--- src/rtl/demux_1by16_deser.sv ---
// ---------------------------------------------------------------------------
// demux_1by16_deser
//
// Serial-to-parallel receiver. This is the receive end of a 16:1
// select-and-serialize link. A slot counter acts as the demux select.
// Each accepted serial bit is written into the word slot that the counter
// addresses. Bit k of a frame lands in out_word[k], so the frame arrives
// LSB first.
//
// When the 16th bit is accepted, the assembled word is handed to a
// valid/ack output register. If a finished word replaces one that was
// never acknowledged, the sticky overrun flag is raised.
//
// Ports
//   clk       in   1      rising-edge clock
//   rst       in   1      asynchronous, active-high reset
//   start     in   1      arm/restart frame collection (single-cycle pulse)
//   d_in      in   1      serial data bit
//   d_valid   in   1      d_in is valid this cycle
//   out_ack   in   1      consumer accepts out_word
//   sel       out  SEL_W  current slot index (demux select)
//   busy      out  1      high while collecting a frame
//   out_word  out  WIDTH  assembled parallel word
//   out_valid out  1      out_word holds an unconsumed word
//   overrun   out  1      a completed word replaced an unconsumed one
// ---------------------------------------------------------------------------
module demux_1by16_deser #(
    parameter int WIDTH = 16,
    parameter int SEL_W = 4
) (
    input  logic             clk,
    input  logic             rst,
    input  logic             start,
    input  logic             d_in,
    input  logic             d_valid,
    input  logic             out_ack,
    output logic [SEL_W-1:0] sel,
    output logic             busy,
    output logic [WIDTH-1:0] out_word,
    output logic             out_valid,
    output logic             overrun
);

    typedef enum logic {
        IDLE,
        COLLECT
    } state_t;

    state_t             r_state;
    logic [SEL_W-1:0]   r_sel;
    logic [WIDTH-1:0]   r_slot;
    logic [WIDTH-1:0]   r_outWord;
    logic               r_outValid;
    logic               r_overrun;

    logic               w_accept;
    logic               w_complete;

    // A serial bit is only taken while collecting.
    // A start pulse in the same cycle wins, so that bit is dropped.
    // The frame completes on the bit that lands in the last slot.
    assign w_accept   = (r_state == COLLECT) && d_valid && !start;
    assign w_complete = w_accept && (r_sel == SEL_W'(WIDTH - 1));

    // Collection state machine and output handshake register.
    //
    // The final word is built from the stored slots plus the live d_in.
    // This presents the word on the cycle right after the last bit,
    // with no extra assembly cycle.
    //
    // A completion always loads a new word. It flags overrun only when
    // the previous word is still pending and is not being acked in the
    // same cycle.
    always_ff @(posedge clk or posedge rst) begin
        if (rst) begin
            r_state    <= IDLE;
            r_sel      <= '0;
            r_slot     <= '0;
            r_outWord  <= '0;
            r_outValid <= 1'b0;
            r_overrun  <= 1'b0;
        end else begin
            if (start) begin
                // Arm or restart: any partial frame is discarded.
                r_state <= COLLECT;
                r_sel   <= '0;
                r_slot  <= '0;
            end else if (w_accept) begin
                r_slot[r_sel] <= d_in;
                // The counter wraps naturally back to 0 after the last slot.
                r_sel         <= r_sel + SEL_W'(1);
                if (w_complete) begin
                    r_state <= IDLE;
                end
            end

            if (w_complete) begin
                r_outWord  <= {d_in, r_slot[WIDTH-2:0]};
                r_outValid <= 1'b1;
                r_overrun  <= r_outValid & ~out_ack;
            end else if (out_ack && r_outValid) begin
                r_outValid <= 1'b0;
                r_overrun  <= 1'b0;
            end
        end
    end

    assign sel       = r_sel;
    assign busy      = (r_state == COLLECT);
    assign out_word  = r_outWord;
    assign out_valid = r_outValid;
    assign overrun   = r_overrun;

endmodule

--- config.mk ---
export PLATFORM = asap7
export DESIGN_NAME = demux_1by16_deser
export DESIGN_NICKNAME = d
export VERILOG_FILES = /design/src/rtl/demux_1by16_deser.sv
export SDC_FILE = /design/constraint.sdc
export NUM_CORES = 1
export LEC_CHECK = 0
export BUFFER_PORTS_ARGS = -buffer_cell BUFx2_ASAP7_75t_R
export CAP_MARGIN = 10
export CORE_ASPECT_RATIO = 1.4
export CORE_MARGIN = 1.2
export CORE_UTILIZATION = 50
export CORNER = TC
export DETAILED_ROUTE_END_ITERATION = 10
export PLACE_DENSITY = 0.76
export SLEW_MARGIN = 10
export SYNTH_ARGS = -nofsm -noshare
export SYNTH_HDL_FRONTEND = slang
export SYNTH_SLANG_ARGS = --single-unit
--- constraint.sdc ---
# times in ps, capacitances in fF
create_clock -name clk -period 660 [get_ports clk]
set_input_delay 0 -clock clk [delete_from_list [all_inputs] [get_ports clk]]
set_output_delay 0 -clock clk [all_outputs]
set_load 2 [all_outputs]
==> results_tabular.tex, run 1 <==
\begin{tabular}{lr}
\hline
Metric & Value \\
\hline
\multicolumn{2}{l}{\textbf{Outcome}} \\
\quad Status & complete, no violations \\
\multicolumn{2}{l}{\textbf{Finish}} \\
\quad Antenna diodes & 0 \\
\quad Final standard cell count with taps included and fillers excluded & 318 \\
\quad Final core utilization & 64.9\% \\
\quad Area of all placed cells without fillers & 33.4 µm² \\
\quad Layout Area Growth over Synthesis & 22.3\% \\
\quad Fraction of final layout cells sized beyond drive strength 1 & 36.7\% \\
\quad Total Nets Final & 261 \\
\multicolumn{2}{l}{\textbf{Die}} \\
\quad Placeable Area & 51.5 µm² \\
\quad Boundary Pins & 29 \\
\quad Initial core utilization & 53.1\% \\
\quad Floorplan die width & 8.65 µm \\
\quad Number of cell rows & 31 \\
\quad Chip Height & 11.1 µm \\
\quad Die footprint & 96.4 µm² \\
\multicolumn{2}{l}{\textbf{GRT}} \\
\quad Grt ovf & 0 \\
\quad Total global-route track usage & 6.09\% \\
\quad Vias in the first global route & 1,629 \\
\quad Largest net degree at the start of global routing & 39 \\
\quad First-pass GRT wire length & 744 µm \\
\multicolumn{2}{l}{\textbf{Detailed routing}} \\
\quad Post-route DRC violation count & 0 \\
\quad Iteration-0 DRC count of the detailed router & 37 \\
\quad Via count of the routed design & 1,771 \\
\quad Vias per cell & 5.57 \\
\quad Routed length on M4 & 32 µm \\
\quad M2 layer wirelength in the final routing & 168 µm \\
\quad M3 routed wirelength & 220 µm \\
\quad Detailed-route wire length & 441 µm \\
\quad 1st-pass router iterations & 2 \\
\quad Residual antenna-violating net count after detailed routing & 0 \\
\quad Routed wire per std cell & 1.39 µm \\
\multicolumn{2}{l}{\textbf{Clock network}} \\
\quad Post-CTS repair timing setup buffer count & 0 \\
\quad CTS Hold Buffers Added & 11 \\
\quad Post-CTS clock slew at the launch and capture registers of the worst setup and hold paths & 35 ps \\
\quad Later-pin clock latency in the skew report & 53 ps \\
\quad Resize count post-CTS & 0 \\
\quad Maximum count of clock buffers along a single path & 2 \\
\quad Number of buffers added by the clock tree synthesis step & 5 \\
\quad CTS H-tree depth & 2 \\
\quad TritonCTS clock tree & built \\
\quad Root buf cell & BUFx2\_ASAP7\_75t\_R \\
\quad Clock sinks & 38 \\
\multicolumn{2}{l}{\textbf{Timing}} \\
\quad Setup Skew & 4.68 ps \\
\quad Tmin final & 275 ps \\
\quad Transition time at the pin with the least slew margin & 135 ps \\
\quad Tightest slew margin relative to the limit & 57.9\% \\
\quad Final hold violation count & 0 \\
\quad Setup-violating endpoint count in the final report & 0 \\
\quad Unrepaired setup endpoints after global routing & false \\
\quad Setup TNS & 0 ps \\
\quad Share of the clock period used by the worst path & 41.6\% \\
\quad Number of slew-limit violations in the final report & 0 \\
\quad Highest attainable clock frequency & 3640 MHz \\
\quad WHS & 4.21 ps \\
\quad Min setup slack post-route & 385 ps \\
\multicolumn{2}{l}{\textbf{Placed design}} \\
\quad IO buf count & 28 \\
\quad Placer's final routability congestion estimate & 0.481 \\
\quad Placed wire-length estimate & 322 µm \\
\quad Number of placed instances, taps included & 299 \\
\quad Placed standard-cell area & 32.0 µm² \\
\quad Dpl ws & 392 ps \\
\multicolumn{2}{l}{\textbf{Worst hold path}} \\
\quad Hold Path Cell Cnt & 4 \\
\quad Worst Hold End & r\_slot[12] \\
\quad Launch instance of the worst min-delay path & d\_in \\
\quad HP Class & in2reg \\
\multicolumn{2}{l}{\textbf{Worst setup path}} \\
\quad Path depth of the worst reg2reg path & 3 \\
\quad Slack of the worst reg-to-reg path & 385 ps \\
\quad Kind of start point of the critical path & register \\
\quad Endpoint of the lowest-slack register-to-register path & overrun \\
\quad Max Fanout on Critical Path & 31 \\
\quad Worst path cell trace & NOR3x1 > AND4x2 > OA21x2 \\
\quad Signal arrival time at the worst endpoint & 311 ps \\
\quad Max incr delay on CP & 98 ps \\
\quad Classification of the worst setup path & reg2reg \\
\quad Required time of the worst setup path & 696 ps \\
\quad Sort of element at the end of the critical path & register \\
\quad Critical-path top delay cell & DFFASRHQNx1\_ASAP7\_75t\_R \\
\quad R2r startpoint & sel[3] \\
\multicolumn{2}{l}{\textbf{Synthesis}} \\
\quad Mean post-synth cell area & 0.152 µm² \\
\quad Area fraction of the dominant cell type after synthesis & 52.7\% \\
\quad Post-synthesis cell type count & 29 \\
\quad Count of yosys warnings during synthesis & 1 \\
\quad Leading post-synthesis cells by cell area & DFFASRHQNx1\_ASAP7\_75t\_R (53\%), OA21x2\_ASAP7\_75t\_R (7.8\%), NAND2x1\_ASAP7\_75t\_R (6.4\%) \\
\quad Yosys top cell by area & DFFASRHQNx1\_ASAP7\_75t\_R \\
\quad Cells after synthesis & 180 \\
\quad Register bit total from synthesis & 38 \\
\quad Post-Synthesis Cell Area & 27.3 µm² \\
\quad Share of the yosys chip area belonging to registers & 52.7\% \\
\multicolumn{2}{l}{\textbf{Pwr}} \\
\quad Total Power Consumption & 89.5 µW \\
\quad Leak pwr & 24.8 nW \\
\quad Total power per unit cell area & 2670 nW/µm² \\
\quad Maximum VDD drop & 0.000722 V \\
\multicolumn{2}{l}{\textbf{Run}} \\
\quad Max capacitance violation total & 0 \\
\hline
\end{tabular}
-- sequential cells by signal (all words and copies together), names as in the netlist --
| name | cells |
|---|---|
| busy | 1 |
| out_valid | 1 |
| out_word | 16 |
| overrun | 1 |
| r_slot | 15 |
| sel | 4 |
-- kinds of logic after synthesis --
logic type      synth area share, %
buf+inv                        9.07
other cells                   0.160
flops                          52.7
simple gates                   16.3
compound gates                 20.0
xor+xnor                       1.81
-- placed cells by master, fill, tap and decap left out --
cell type                 n
AOI211x1_ASAP7_75t_R      2
AO21x1_ASAP7_75t_R        6
OR2x2_ASAP7_75t_R         3
DFFASRHQNx1_ASAP7_75t_R  38
OA211x2_ASAP7_75t_R       8
OR5x1_ASAP7_75t_R         2
OAI21x1_ASAP7_75t_R       5
INVx2_ASAP7_75t_R         4
XNOR2x1_ASAP7_75t_R       1
OR3x1_ASAP7_75t_R         6
AND3x1_ASAP7_75t_R        2
AOI21x1_ASAP7_75t_R       1
INVx3_ASAP7_75t_R         2
XNOR2x2_ASAP7_75t_R       2
INVx1_ASAP7_75t_R        30
AND2x2_ASAP7_75t_R        6
NOR2x1_ASAP7_75t_R        2
AND4x2_ASAP7_75t_R        1
BUFx3_ASAP7_75t_R         1
OR4x1_ASAP7_75t_R         1
NOR3x1_ASAP7_75t_R        1
TIEHIx1_ASAP7_75t_R      38
OA21x2_ASAP7_75t_R       21
NAND2x1_ASAP7_75t_R      20
OR4x2_ASAP7_75t_R         1
BUFx2_ASAP7_75t_R        44
BUFx8_ASAP7_75t_R         1
AOI221x1_ASAP7_75t_R      4
AND4x1_ASAP7_75t_R        3
-- routing by layer --
layer,part of all wire [%],up-vias,global-route usage [%]
M4,7.3,20,2.31
M2,38,970,12.6
M1,-,697,-
M7,0,-,0
M6,0,0,0
M5,4.3,0,2.73
M3,50,84,12.2
-- how the worst max path moves through the flow --
stage / cells after the start / to / slack, ps / start
detailed placement: 3 / overrun / 392 / sel[3]
finish: 3 / overrun / 385 / sel[3]
CTS: 3 / out_word[14] / 386 / sel[3]
floorplan: 5 / r_slot[11] / 423 / sel[0]
global route: 3 / overrun / 376 / sel[3]
global placement: 3 / out_word[4] / 395 / sel[3]
-- critical path: cells and delay by family (launching register included) --
kind / cells / cell delay (ps)
compound gates: 1 / 42
simple gates: 2 / 111
flops: 1 / 98
-- area by class of cell --
type | instances | area, µm²
Fill cell | 299 | 18.1
Sequential cell | 38 | 14.4
Multi-Input combinational cell | 98 | 10.4
Timing Repair Buffer | 40 | 2.93
Tap cell | 62 | 1.81
Tie cell | 38 | 1.66
Inverter | 34 | 1.55
Clock buffer | 6 | 0.539
Clock inverter | 2 | 0.146
-- power by group --
part / internal, mW / switching, mW / total (mW) / leakage (nW)
registers: 0.0395 / 0.00121 / 0.0407 / 5.51
clock network: 0.0140 / 0.0227 / 0.0367 / 0.733
logic: 0.00419 / 0.00782 / 0.0120 / 18.6
-- synth_stat cells --
master and count:
AO21x1_ASAP7_75t_R 6, BUFx4f_ASAP7_75t_R 1, INVx2_ASAP7_75t_R 4, AOI21x1_ASAP7_75t_R 1, BUFx6f_ASAP7_75t_R 3, OA21x2_ASAP7_75t_R 21, NOR2x1_ASAP7_75t_R 2, BUFx2_ASAP7_75t_R 4
INVx1_ASAP7_75t_R 30, XNOR2x2_ASAP7_75t_R 2, AOI221x1_ASAP7_75t_R 4, OR4x1_ASAP7_75t_R 1, DFFASRHQNx1_ASAP7_75t_R 38, AND2x2_ASAP7_75t_R 6, AND3x1_ASAP7_75t_R 2, NOR3x1_ASAP7_75t_R 1
OR4x2_ASAP7_75t_R 1, TIEHIx1_ASAP7_75t_R 1, OR3x1_ASAP7_75t_R 6, AND4x2_ASAP7_75t_R 1, BUFx3_ASAP7_75t_R 1, OA211x2_ASAP7_75t_R 8, AOI211x1_ASAP7_75t_R 2, OR2x2_ASAP7_75t_R 3
NAND2x1_ASAP7_75t_R 20, XNOR2x1_ASAP7_75t_R 1, AND4x1_ASAP7_75t_R 3, OAI21x1_ASAP7_75t_R 5, OR5x1_ASAP7_75t_R 2
No activity file was read; power rests on OpenSTA's default activity.
==> inputs of run 2 (changes only) <==
Settings changed: PLACE_DENSITY 0.76 to 0.79.
Clock period 660 ps to 250 ps, I/O delays scaled along.
==> run 2 against run 1 <==
Sequential share of layout area shrank 0.85 points; register-to-register slack lost 370 ps; total power grew to 2.6 times the previous value; wire length shrank 0.68%; critical endpoint is now r_slot[13]; global-route usage is essentially flat; sequential cell count is the same; clock skew grew 1.1 ps; worst setup slack lost 370 ps; cell count grew 2.2%; via count grew 0.40%; maximum frequency grew 16%.
==> results_tabular.tex, run 2 (same netlist as run 1, synthesis figures left out) <==
\begin{tabular}{lr}
\hline
Metric & Value \\
\hline
\multicolumn{2}{l}{\textbf{Outcome}} \\
\quad Status & complete, no violations \\
\multicolumn{2}{l}{\textbf{Pwr}} \\
\quad Sequential power share & 45.1\% (-0.4 points) \\
\quad Fraction of power consumed by combinational cells & 14.5\% (+1.1 points) \\
\quad Sw frac & 34.9\% (-0.55 points) \\
\quad Total power per unit cell area & 6930 nW/µm² (+160\%) \\
\quad Fraction of power consumed by the clock network & 40.4\% (-0.6 points) \\
\quad Int Pwr & 154 µW (+170\%) \\
\quad Leak pwr & 26.3 nW (+5.8\%) \\
\quad Maximum VDD drop & 0.00156 V (+120\%) \\
\quad Sw power & 82.5 µW (+160\%) \\
\multicolumn{2}{l}{\textbf{Clock network}} \\
\quad TritonCTS clock tree & built \\
\quad Resize count post-CTS & 0 (unchanged) \\
\quad Clock sinks & 38 (unchanged) \\
\quad Maximum count of clock buffers along a single path & 2 (unchanged) \\
\quad Later-pin clock latency in the skew report & 54 ps (about the same) \\
\quad Number of buffers added by the clock tree synthesis step & 5 (unchanged) \\
\quad Root buf cell & BUFx2\_ASAP7\_75t\_R \\
\quad CTS H-tree depth & 2 (unchanged) \\
\quad Post-CTS clock slew at the launch and capture registers of the worst setup and hold paths & 33 ps (-3 ps) \\
\multicolumn{2}{l}{\textbf{Detailed routing}} \\
\quad Detailed-route wire length & 438 µm (-0.68\%) \\
\quad Routed wire per std cell & 1.35 µm (-2.8\%) \\
\quad Iteration-0 DRC count of the detailed router & 26 (-30\%) \\
\quad Via count of the routed design & 1,778 (+0.40\%) \\
\quad Vias per cell & 5.47 (-1.8\%) \\
\quad Post-route DRC violation count & 0 (unchanged) \\
\quad 1st-pass router iterations & 3 (+1) \\
\quad Residual antenna-violating net count after detailed routing & 0 (unchanged) \\
\multicolumn{2}{l}{\textbf{GRT}} \\
\quad Vias in the first global route & 1,733 (+6.4\%) \\
\quad First-pass GRT wire length & 751 µm (+0.94\%) \\
\quad Total global-route track usage & 6.05\% (-0.035 points) \\
\quad Grt ovf & 0 (unchanged) \\
\quad Largest net degree at the start of global routing & 39 (unchanged) \\
\multicolumn{2}{l}{\textbf{Worst setup path}} \\
\quad Required time of the worst setup path & 287 ps (-409 ps) \\
\quad Setup crit end & r\_slot[13] \\
\quad Sort of element at the end of the critical path & register \\
\quad Kind of start point of the critical path & register \\
\quad Endpoint of the lowest-slack register-to-register path & r\_slot[13] \\
\quad Number of buffers and inverters on the critical path & 2 (+2) \\
\quad R2r startpoint & sel[1] \\
\quad Critical-path top delay cell & DFFASRHQNx1\_ASAP7\_75t\_R \\
\quad Classification of the worst setup path & reg2reg \\
\quad Delay-heaviest family, CP & flip-flops \\
\quad CP startpoint & sel[1] \\
\quad Max Fanout on Critical Path & 8 (-74\%) \\
\quad Max incr delay on CP & 81 ps (-17 ps) \\
\quad Worst path depth & 5 (+2) \\
\quad Path depth of the worst reg2reg path & 5 (+2) \\
\quad Signal arrival time at the worst endpoint & 274 ps (-37 ps) \\
\quad Worst path cell trace & INVx2 > OR3x1 > OA21x2 > AOI211x1 > BUFx2 \\
\quad Slack of the worst reg-to-reg path & 14 ps (-372 ps) \\
\multicolumn{2}{l}{\textbf{Placed design}} \\
\quad Dpl ws & 21.7 ps (-371 ps) \\
\quad Number of placed instances, taps included & 306 (+2.3\%) \\
\quad Placed wire-length estimate & 331 µm (+2.7\%) \\
\quad IO buf count & 28 (unchanged) \\
\quad Placer's final routability congestion estimate & 0.491 (+2.1\%) \\
\multicolumn{2}{l}{\textbf{Finish}} \\
\quad Final core utilization & 66.2\% (+1.3 points) \\
\quad Final standard cell count with taps included and fillers excluded & 325 (+2.2\%) \\
\quad Most common library cell in the layout ignoring fill and taps & BUFx2\_ASAP7\_75t\_R \\
\quad Total Nets Final & 268 (+2.7\%) \\
\quad Layout Area Growth over Synthesis & 24.8\% \\
\quad Antenna diodes & 0 (unchanged) \\
\quad Most used cells in the layout excluding fill and tap cells & BUFx2\_ASAP7\_75t\_R (44), DFFASRHQNx1\_ASAP7\_75t\_R (38), TIEHIx1\_ASAP7\_75t\_R (38) \\
\quad Fraction of final layout cells sized beyond drive strength 1 & 38.4\% (+1.7 points) \\
\quad Number of flip-flops in the largest register & 16 (unchanged) \\
\multicolumn{2}{l}{\textbf{Die}} \\
\quad Floorplan die width & 8.65 µm (unchanged) \\
\quad Placeable Area & 51.5 µm² (unchanged) \\
\quad Die footprint & 96.4 µm² (unchanged) \\
\quad Initial core utilization & 53.1\% (unchanged) \\
\quad Number of cell rows & 31 (unchanged) \\
\quad Chip Height & 11.1 µm (unchanged) \\
\quad Boundary Pins & 29 (unchanged) \\
\multicolumn{2}{l}{\textbf{Timing}} \\
\quad Min setup slack post-route & 13.5 ps (-372 ps) \\
\quad Setup-violating endpoint count in the final report & 0 (unchanged) \\
\quad Transition time at the pin with the least slew margin & 109 ps (-25.4 ps) \\
\quad Highest attainable clock frequency & 4230 MHz (+16\%) \\
\quad Setup Skew & 5.76 ps (+1.08 ps) \\
\quad Share of the clock period used by the worst path & 94.6\% (+53 points) \\
\quad Unrepaired setup endpoints after global routing & false \\
\quad Tmin final & 236 ps (-38.2 ps) \\
\quad Final hold violation count & 0 (unchanged) \\
\quad Setup TNS & 0 ps (unchanged) \\
\quad Tightest slew margin relative to the limit & 65.9\% (+7.9 points) \\
\quad Number of slew-limit violations in the final report & 0 (unchanged) \\
\quad WHS & 5.16 ps (+0.949 ps) \\
\multicolumn{2}{l}{\textbf{Run}} \\
\quad Max capacitance violation total & 0 (unchanged) \\
\multicolumn{2}{l}{\textbf{Worst hold path}} \\
\quad HP Class & in2reg \\
\hline
\end{tabular}
[run 2: layout make-up]
cell class	instances	area, µm²
tie	38	1.66
inverter	34	1.55
timing repair buffer	47	3.60
fill	293	17.4
tap	62	1.81
sequential	38	14.4
clock buffer	6	0.539
clock inverter	2	0.146
multi-input combinational	98	10.4
[run 2: power groups by stage]
stage / combinational (mW) / clock [mW] / sequential [mW]
after CTS: 0.0341 / 0.0975 / 0.107
after global routing: 0.0364 / 0.104 / 0.107
after floorplan: 0.0245 / 0 / 0.111
after global placement: 0.0315 / 0 / 0.110
after detailed placement: 0.0316 / 0 / 0.111
final: 0.0343 / 0.0955 / 0.107
[run 2: worst min-delay path by stage]
| stage | to | startpoint | slack (ps) | depth (start not counted) |
|---|---|---|---|---|
| 2_1_floorplan | out_valid | out_ack | -3 | 1 |
| 3_3_place_gp | out_valid | out_ack | 16 | 2 |
| 3_5_place_dp | out_valid | out_ack | 16 | 2 |
| 4_1_cts | r_slot[12] | d_in | 4 | 4 |
| 5_1_grt | r_slot[12] | d_in | 2 | 4 |
| 6_report | r_slot[12] | d_in | 5 | 4 |
[run 2: layer usage]
layer | GRT usage (%) | vias to the layer above | wire length (µm)
M7 | 0 | - | 0
M3 | 13.1 | 66 | 234
M6 | 0 | 0 | 0
M4 | 2.18 | 18 | 24
M1 | - | 711 | -
M2 | 12.0 | 983 | 165
M5 | 2.16 | 0 | 13
[run 2: through the flow]
stage	area [µm²]	total power [mW]
2_1_floorplan	29.0	0.135
3_3_place_gp	32.6	0.142
3_5_place_dp	32.6	0.142
4_1_cts	34.1	0.238
5_1_grt	34.1	0.247
6_report	34.1	0.236
[run 2: what timing repair did]
item                                    CTS  global route
endpoints found under the setup margin    0             0
hold buffers                             11             0
setup buffers                             0             0
endpoints found under the hold margin    48             0
[run 2: tightest hold or removal path: stages]
cell and delay, ps:
BUFx2_ASAP7_75t_R 15, BUFx2_ASAP7_75t_R 22, NOR2x1_ASAP7_75t_R 19, AOI221x1_ASAP7_75t_R 18
==> inputs of run 3 (changes only) <==
Settings changed: MAX_ROUTING_LAYER set to M5.
==> run 3 against run 2 <==
Critical path depth stayed put; die area stayed put; clock power is 20% higher; worst setup slack worse by 2.7 ps; non-clock buffer count stayed put; sequential share of layout area is 0.20 points lower; via count is 2.5% higher; register-to-register slack worse by 3 ps; utilization is 0.31 points higher; maximum frequency is 1.1% lower; wire length is 4.1% higher.
==> results_tabular.tex, run 3 (same netlist as run 1, synthesis figures left out) <==
\begin{tabular}{lr}
\hline
Metric & Value \\
\hline
\multicolumn{2}{l}{\textbf{GRT}} \\
\quad Largest net degree at the start of global routing & 39 (unchanged) \\
\quad First-pass GRT wire length & 767 µm (+2.1\%) \\
\quad Total global-route track usage & 8.15\% (+2.1 points) \\
\quad Vias in the first global route & 1,661 (-4.2\%) \\
\quad Grt ovf & 0 (unchanged) \\
\multicolumn{2}{l}{\textbf{Pwr}} \\
\quad Leak pwr & 26.6 nW (+1.1\%) \\
\quad Total power per unit cell area & 7470 nW/µm² (+7.8\%) \\
\quad Maximum VDD drop & 0.00194 V (+25\%) \\
\multicolumn{2}{l}{\textbf{Detailed routing}} \\
\quad Post-route DRC violation count & 0 (unchanged) \\
\quad Via count of the routed design & 1,823 (+2.5\%) \\
\quad M2 layer wirelength in the final routing & 165 µm (unchanged) \\
\quad 1st-pass router iterations & 2 (-1) \\
\quad Routed wire per std cell & 1.40 µm (+4.1\%) \\
\quad Residual antenna-violating net count after detailed routing & 0 (unchanged) \\
\quad M3 routed wirelength & 241 µm (+3.0\%) \\
\quad Detailed-route wire length & 456 µm (+4.1\%) \\
\quad Vias per cell & 5.61 (+2.5\%) \\
\quad Routed length on M4 & 26 µm (+8.3\%) \\
\quad Iteration-0 DRC count of the detailed router & 40 (+54\%) \\
\multicolumn{2}{l}{\textbf{Placed design}} \\
\quad Placed wire-length estimate & 343 µm (+3.7\%) \\
\quad Placer's final routability congestion estimate & 0.519 (+5.7\%) \\
\quad IO buf count & 28 (unchanged) \\
\multicolumn{2}{l}{\textbf{Timing}} \\
\quad Setup Skew & 4.57 ps (-1.19 ps) \\
\quad Setup-violating endpoint count in the final report & 0 (unchanged) \\
\quad WHS & 3.46 ps (-1.70 ps) \\
\quad Share of the clock period used by the worst path & 95.7\% (+1.1 points) \\
\quad Highest attainable clock frequency & 4180 MHz (-1.1\%) \\
\quad Tmin final & 239 ps (+2.70 ps) \\
\quad Number of slew-limit violations in the final report & 0 (unchanged) \\
\quad Final hold violation count & 0 (unchanged) \\
\quad Setup TNS & 0 ps (unchanged) \\
\quad Tightest slew margin relative to the limit & 66.3\% (+0.37 points) \\
\quad Unrepaired setup endpoints after global routing & false \\
\quad Transition time at the pin with the least slew margin & 108 ps (-1.20 ps) \\
\multicolumn{2}{l}{\textbf{Worst setup path}} \\
\quad CP startpoint & sel[0] \\
\quad Critical-path top delay cell & DFFASRHQNx1\_ASAP7\_75t\_R \\
\quad Kind of start point of the critical path & register \\
\quad R2r startpoint & sel[0] \\
\quad Required time of the worst setup path & 288 ps (about the same) \\
\quad Max Fanout on Critical Path & 31 (+23) \\
\quad Path depth of the worst reg2reg path & 5 (unchanged) \\
\quad Sort of element at the end of the critical path & register \\
\quad Slack of the worst reg-to-reg path & 11 ps (-3 ps) \\
\quad Signal arrival time at the worst endpoint & 277 ps (+3 ps) \\
\quad Classification of the worst setup path & reg2reg \\
\quad Max incr delay on CP & 68 ps (-14 ps) \\
\quad Endpoint of the lowest-slack register-to-register path & out\_word[7] \\
\quad Worst path cell trace & BUFx3 > NOR2x1 > AND4x2 > BUFx6f > OA21x2 \\
\multicolumn{2}{l}{\textbf{Die}} \\
\quad Placeable Area & 51.5 µm² (unchanged) \\
\quad Die footprint & 96.4 µm² (unchanged) \\
\quad Boundary Pins & 29 (unchanged) \\
\quad Initial core utilization & 53.1\% (unchanged) \\
\quad Floorplan die width & 8.65 µm (unchanged) \\
\quad Number of cell rows & 31 (unchanged) \\
\quad Chip Height & 11.1 µm (unchanged) \\
\multicolumn{2}{l}{\textbf{Worst hold path}} \\
\quad Worst Hold End & r\_slot[12] \\
\quad Hold Path Cell Cnt & 4 (unchanged) \\
\quad Launch instance of the worst min-delay path & d\_in \\
\quad HP Class & in2reg \\
\multicolumn{2}{l}{\textbf{Clock network}} \\
\quad Post-CTS clock slew at the launch and capture registers of the worst setup and hold paths & 35 ps (+2 ps) \\
\quad Clock sinks & 38 (unchanged) \\
\quad CTS H-tree depth & 2 (unchanged) \\
\quad Root buf cell & BUFx2\_ASAP7\_75t\_R \\
\quad Resize count post-CTS & 0 (unchanged) \\
\quad Post-CTS repair timing setup buffer count & 0 (unchanged) \\
\quad TritonCTS clock tree & built \\
\quad Maximum count of clock buffers along a single path & 2 (unchanged) \\
\quad Number of buffers added by the clock tree synthesis step & 5 (unchanged) \\
\quad CTS Hold Buffers Added & 11 (unchanged) \\
\quad Later-pin clock latency in the skew report & 53 ps (about the same) \\
\multicolumn{2}{l}{\textbf{Finish}} \\
\quad Layout Area Growth over Synthesis & 25.4\% \\
\quad Total Nets Final & 268 (unchanged) \\
\quad Most common library cell in the layout ignoring fill and taps & BUFx2\_ASAP7\_75t\_R \\
\quad Most used cells in the layout excluding fill and tap cells & BUFx2\_ASAP7\_75t\_R (44), DFFASRHQNx1\_ASAP7\_75t\_R (38), TIEHIx1\_ASAP7\_75t\_R (38) \\
\quad Number of flip-flops in the largest register & 16 (unchanged) \\
\quad Antenna diodes & 0 (unchanged) \\
\quad Fraction of final layout cells sized beyond drive strength 1 & 38.4\% (unchanged) \\
\multicolumn{2}{l}{\textbf{Run}} \\
\quad Max capacitance violation total & 0 (unchanged) \\
\multicolumn{2}{l}{\textbf{Outcome}} \\
\quad Status & complete, no violations \\
\hline
\end{tabular}
[run 3: routing by layer]
metal	track usage, %	vias up	share of wire [%]
M6	-	0	0
M7	-	-	0
M1	-	711	-
M2	12.1	1006	36
M4	1.89	19	5.7
M5	2.64	0	4.6
M3	13.7	87	53
[run 3: metrics by stage]
stage,utilization [%],instances,worst slack [ps],power (mW),area [µm²]
after global routing,66.5,325,4.38,0.266,34.3
final,66.5,325,10.8,0.256,34.3
after CTS,66.5,325,12.7,0.257,34.3
after floorplan,-,217,12.9,0.135,29.0
after detailed placement,63.3,306,20.2,0.142,32.6
after global placement,63.3,306,20.9,0.142,32.6
[run 3: worst max-delay path by stage]
stage                    to  slack (ps)  depth (start not counted)
4_1_cts        out_word[14]          13                          5
3_5_place_dp        overrun          20                          5
6_report        out_word[7]          11                          5
5_1_grt          r_slot[14]           4                          6
2_1_floorplan    r_slot[11]          13                          5
3_3_place_gp        overrun          21                          5
[run 3: where the power goes]
part	switching [mW]	internal (mW)	leakage (nW)
clock network	0.0595	0.0554	1.03
registers	0.00232	0.104	5.51
logic	0.0219	0.0125	20.0
total	0.0838	0.172	26.6
[run 3: worst max-delay path: cells and delay by family, from the launching register on]
family / cells / cell delay [ps]
flops: 1 / 68
buf+inv: 2 / 62
simple gates: 2 / 57
compound gates: 1 / 30
[run 3: layout make-up]
class,instances,area [µm²]
Timing Repair Buffer,47,3.60
Tie cell,38,1.66
Clock buffer,7,0.773
Multi-Input combinational cell,98,10.4
Fill cell,271,17.2
Sequential cell,38,14.4
Clock inverter,1,0.0729
Tap cell,62,1.81
Inverter,34,1.55
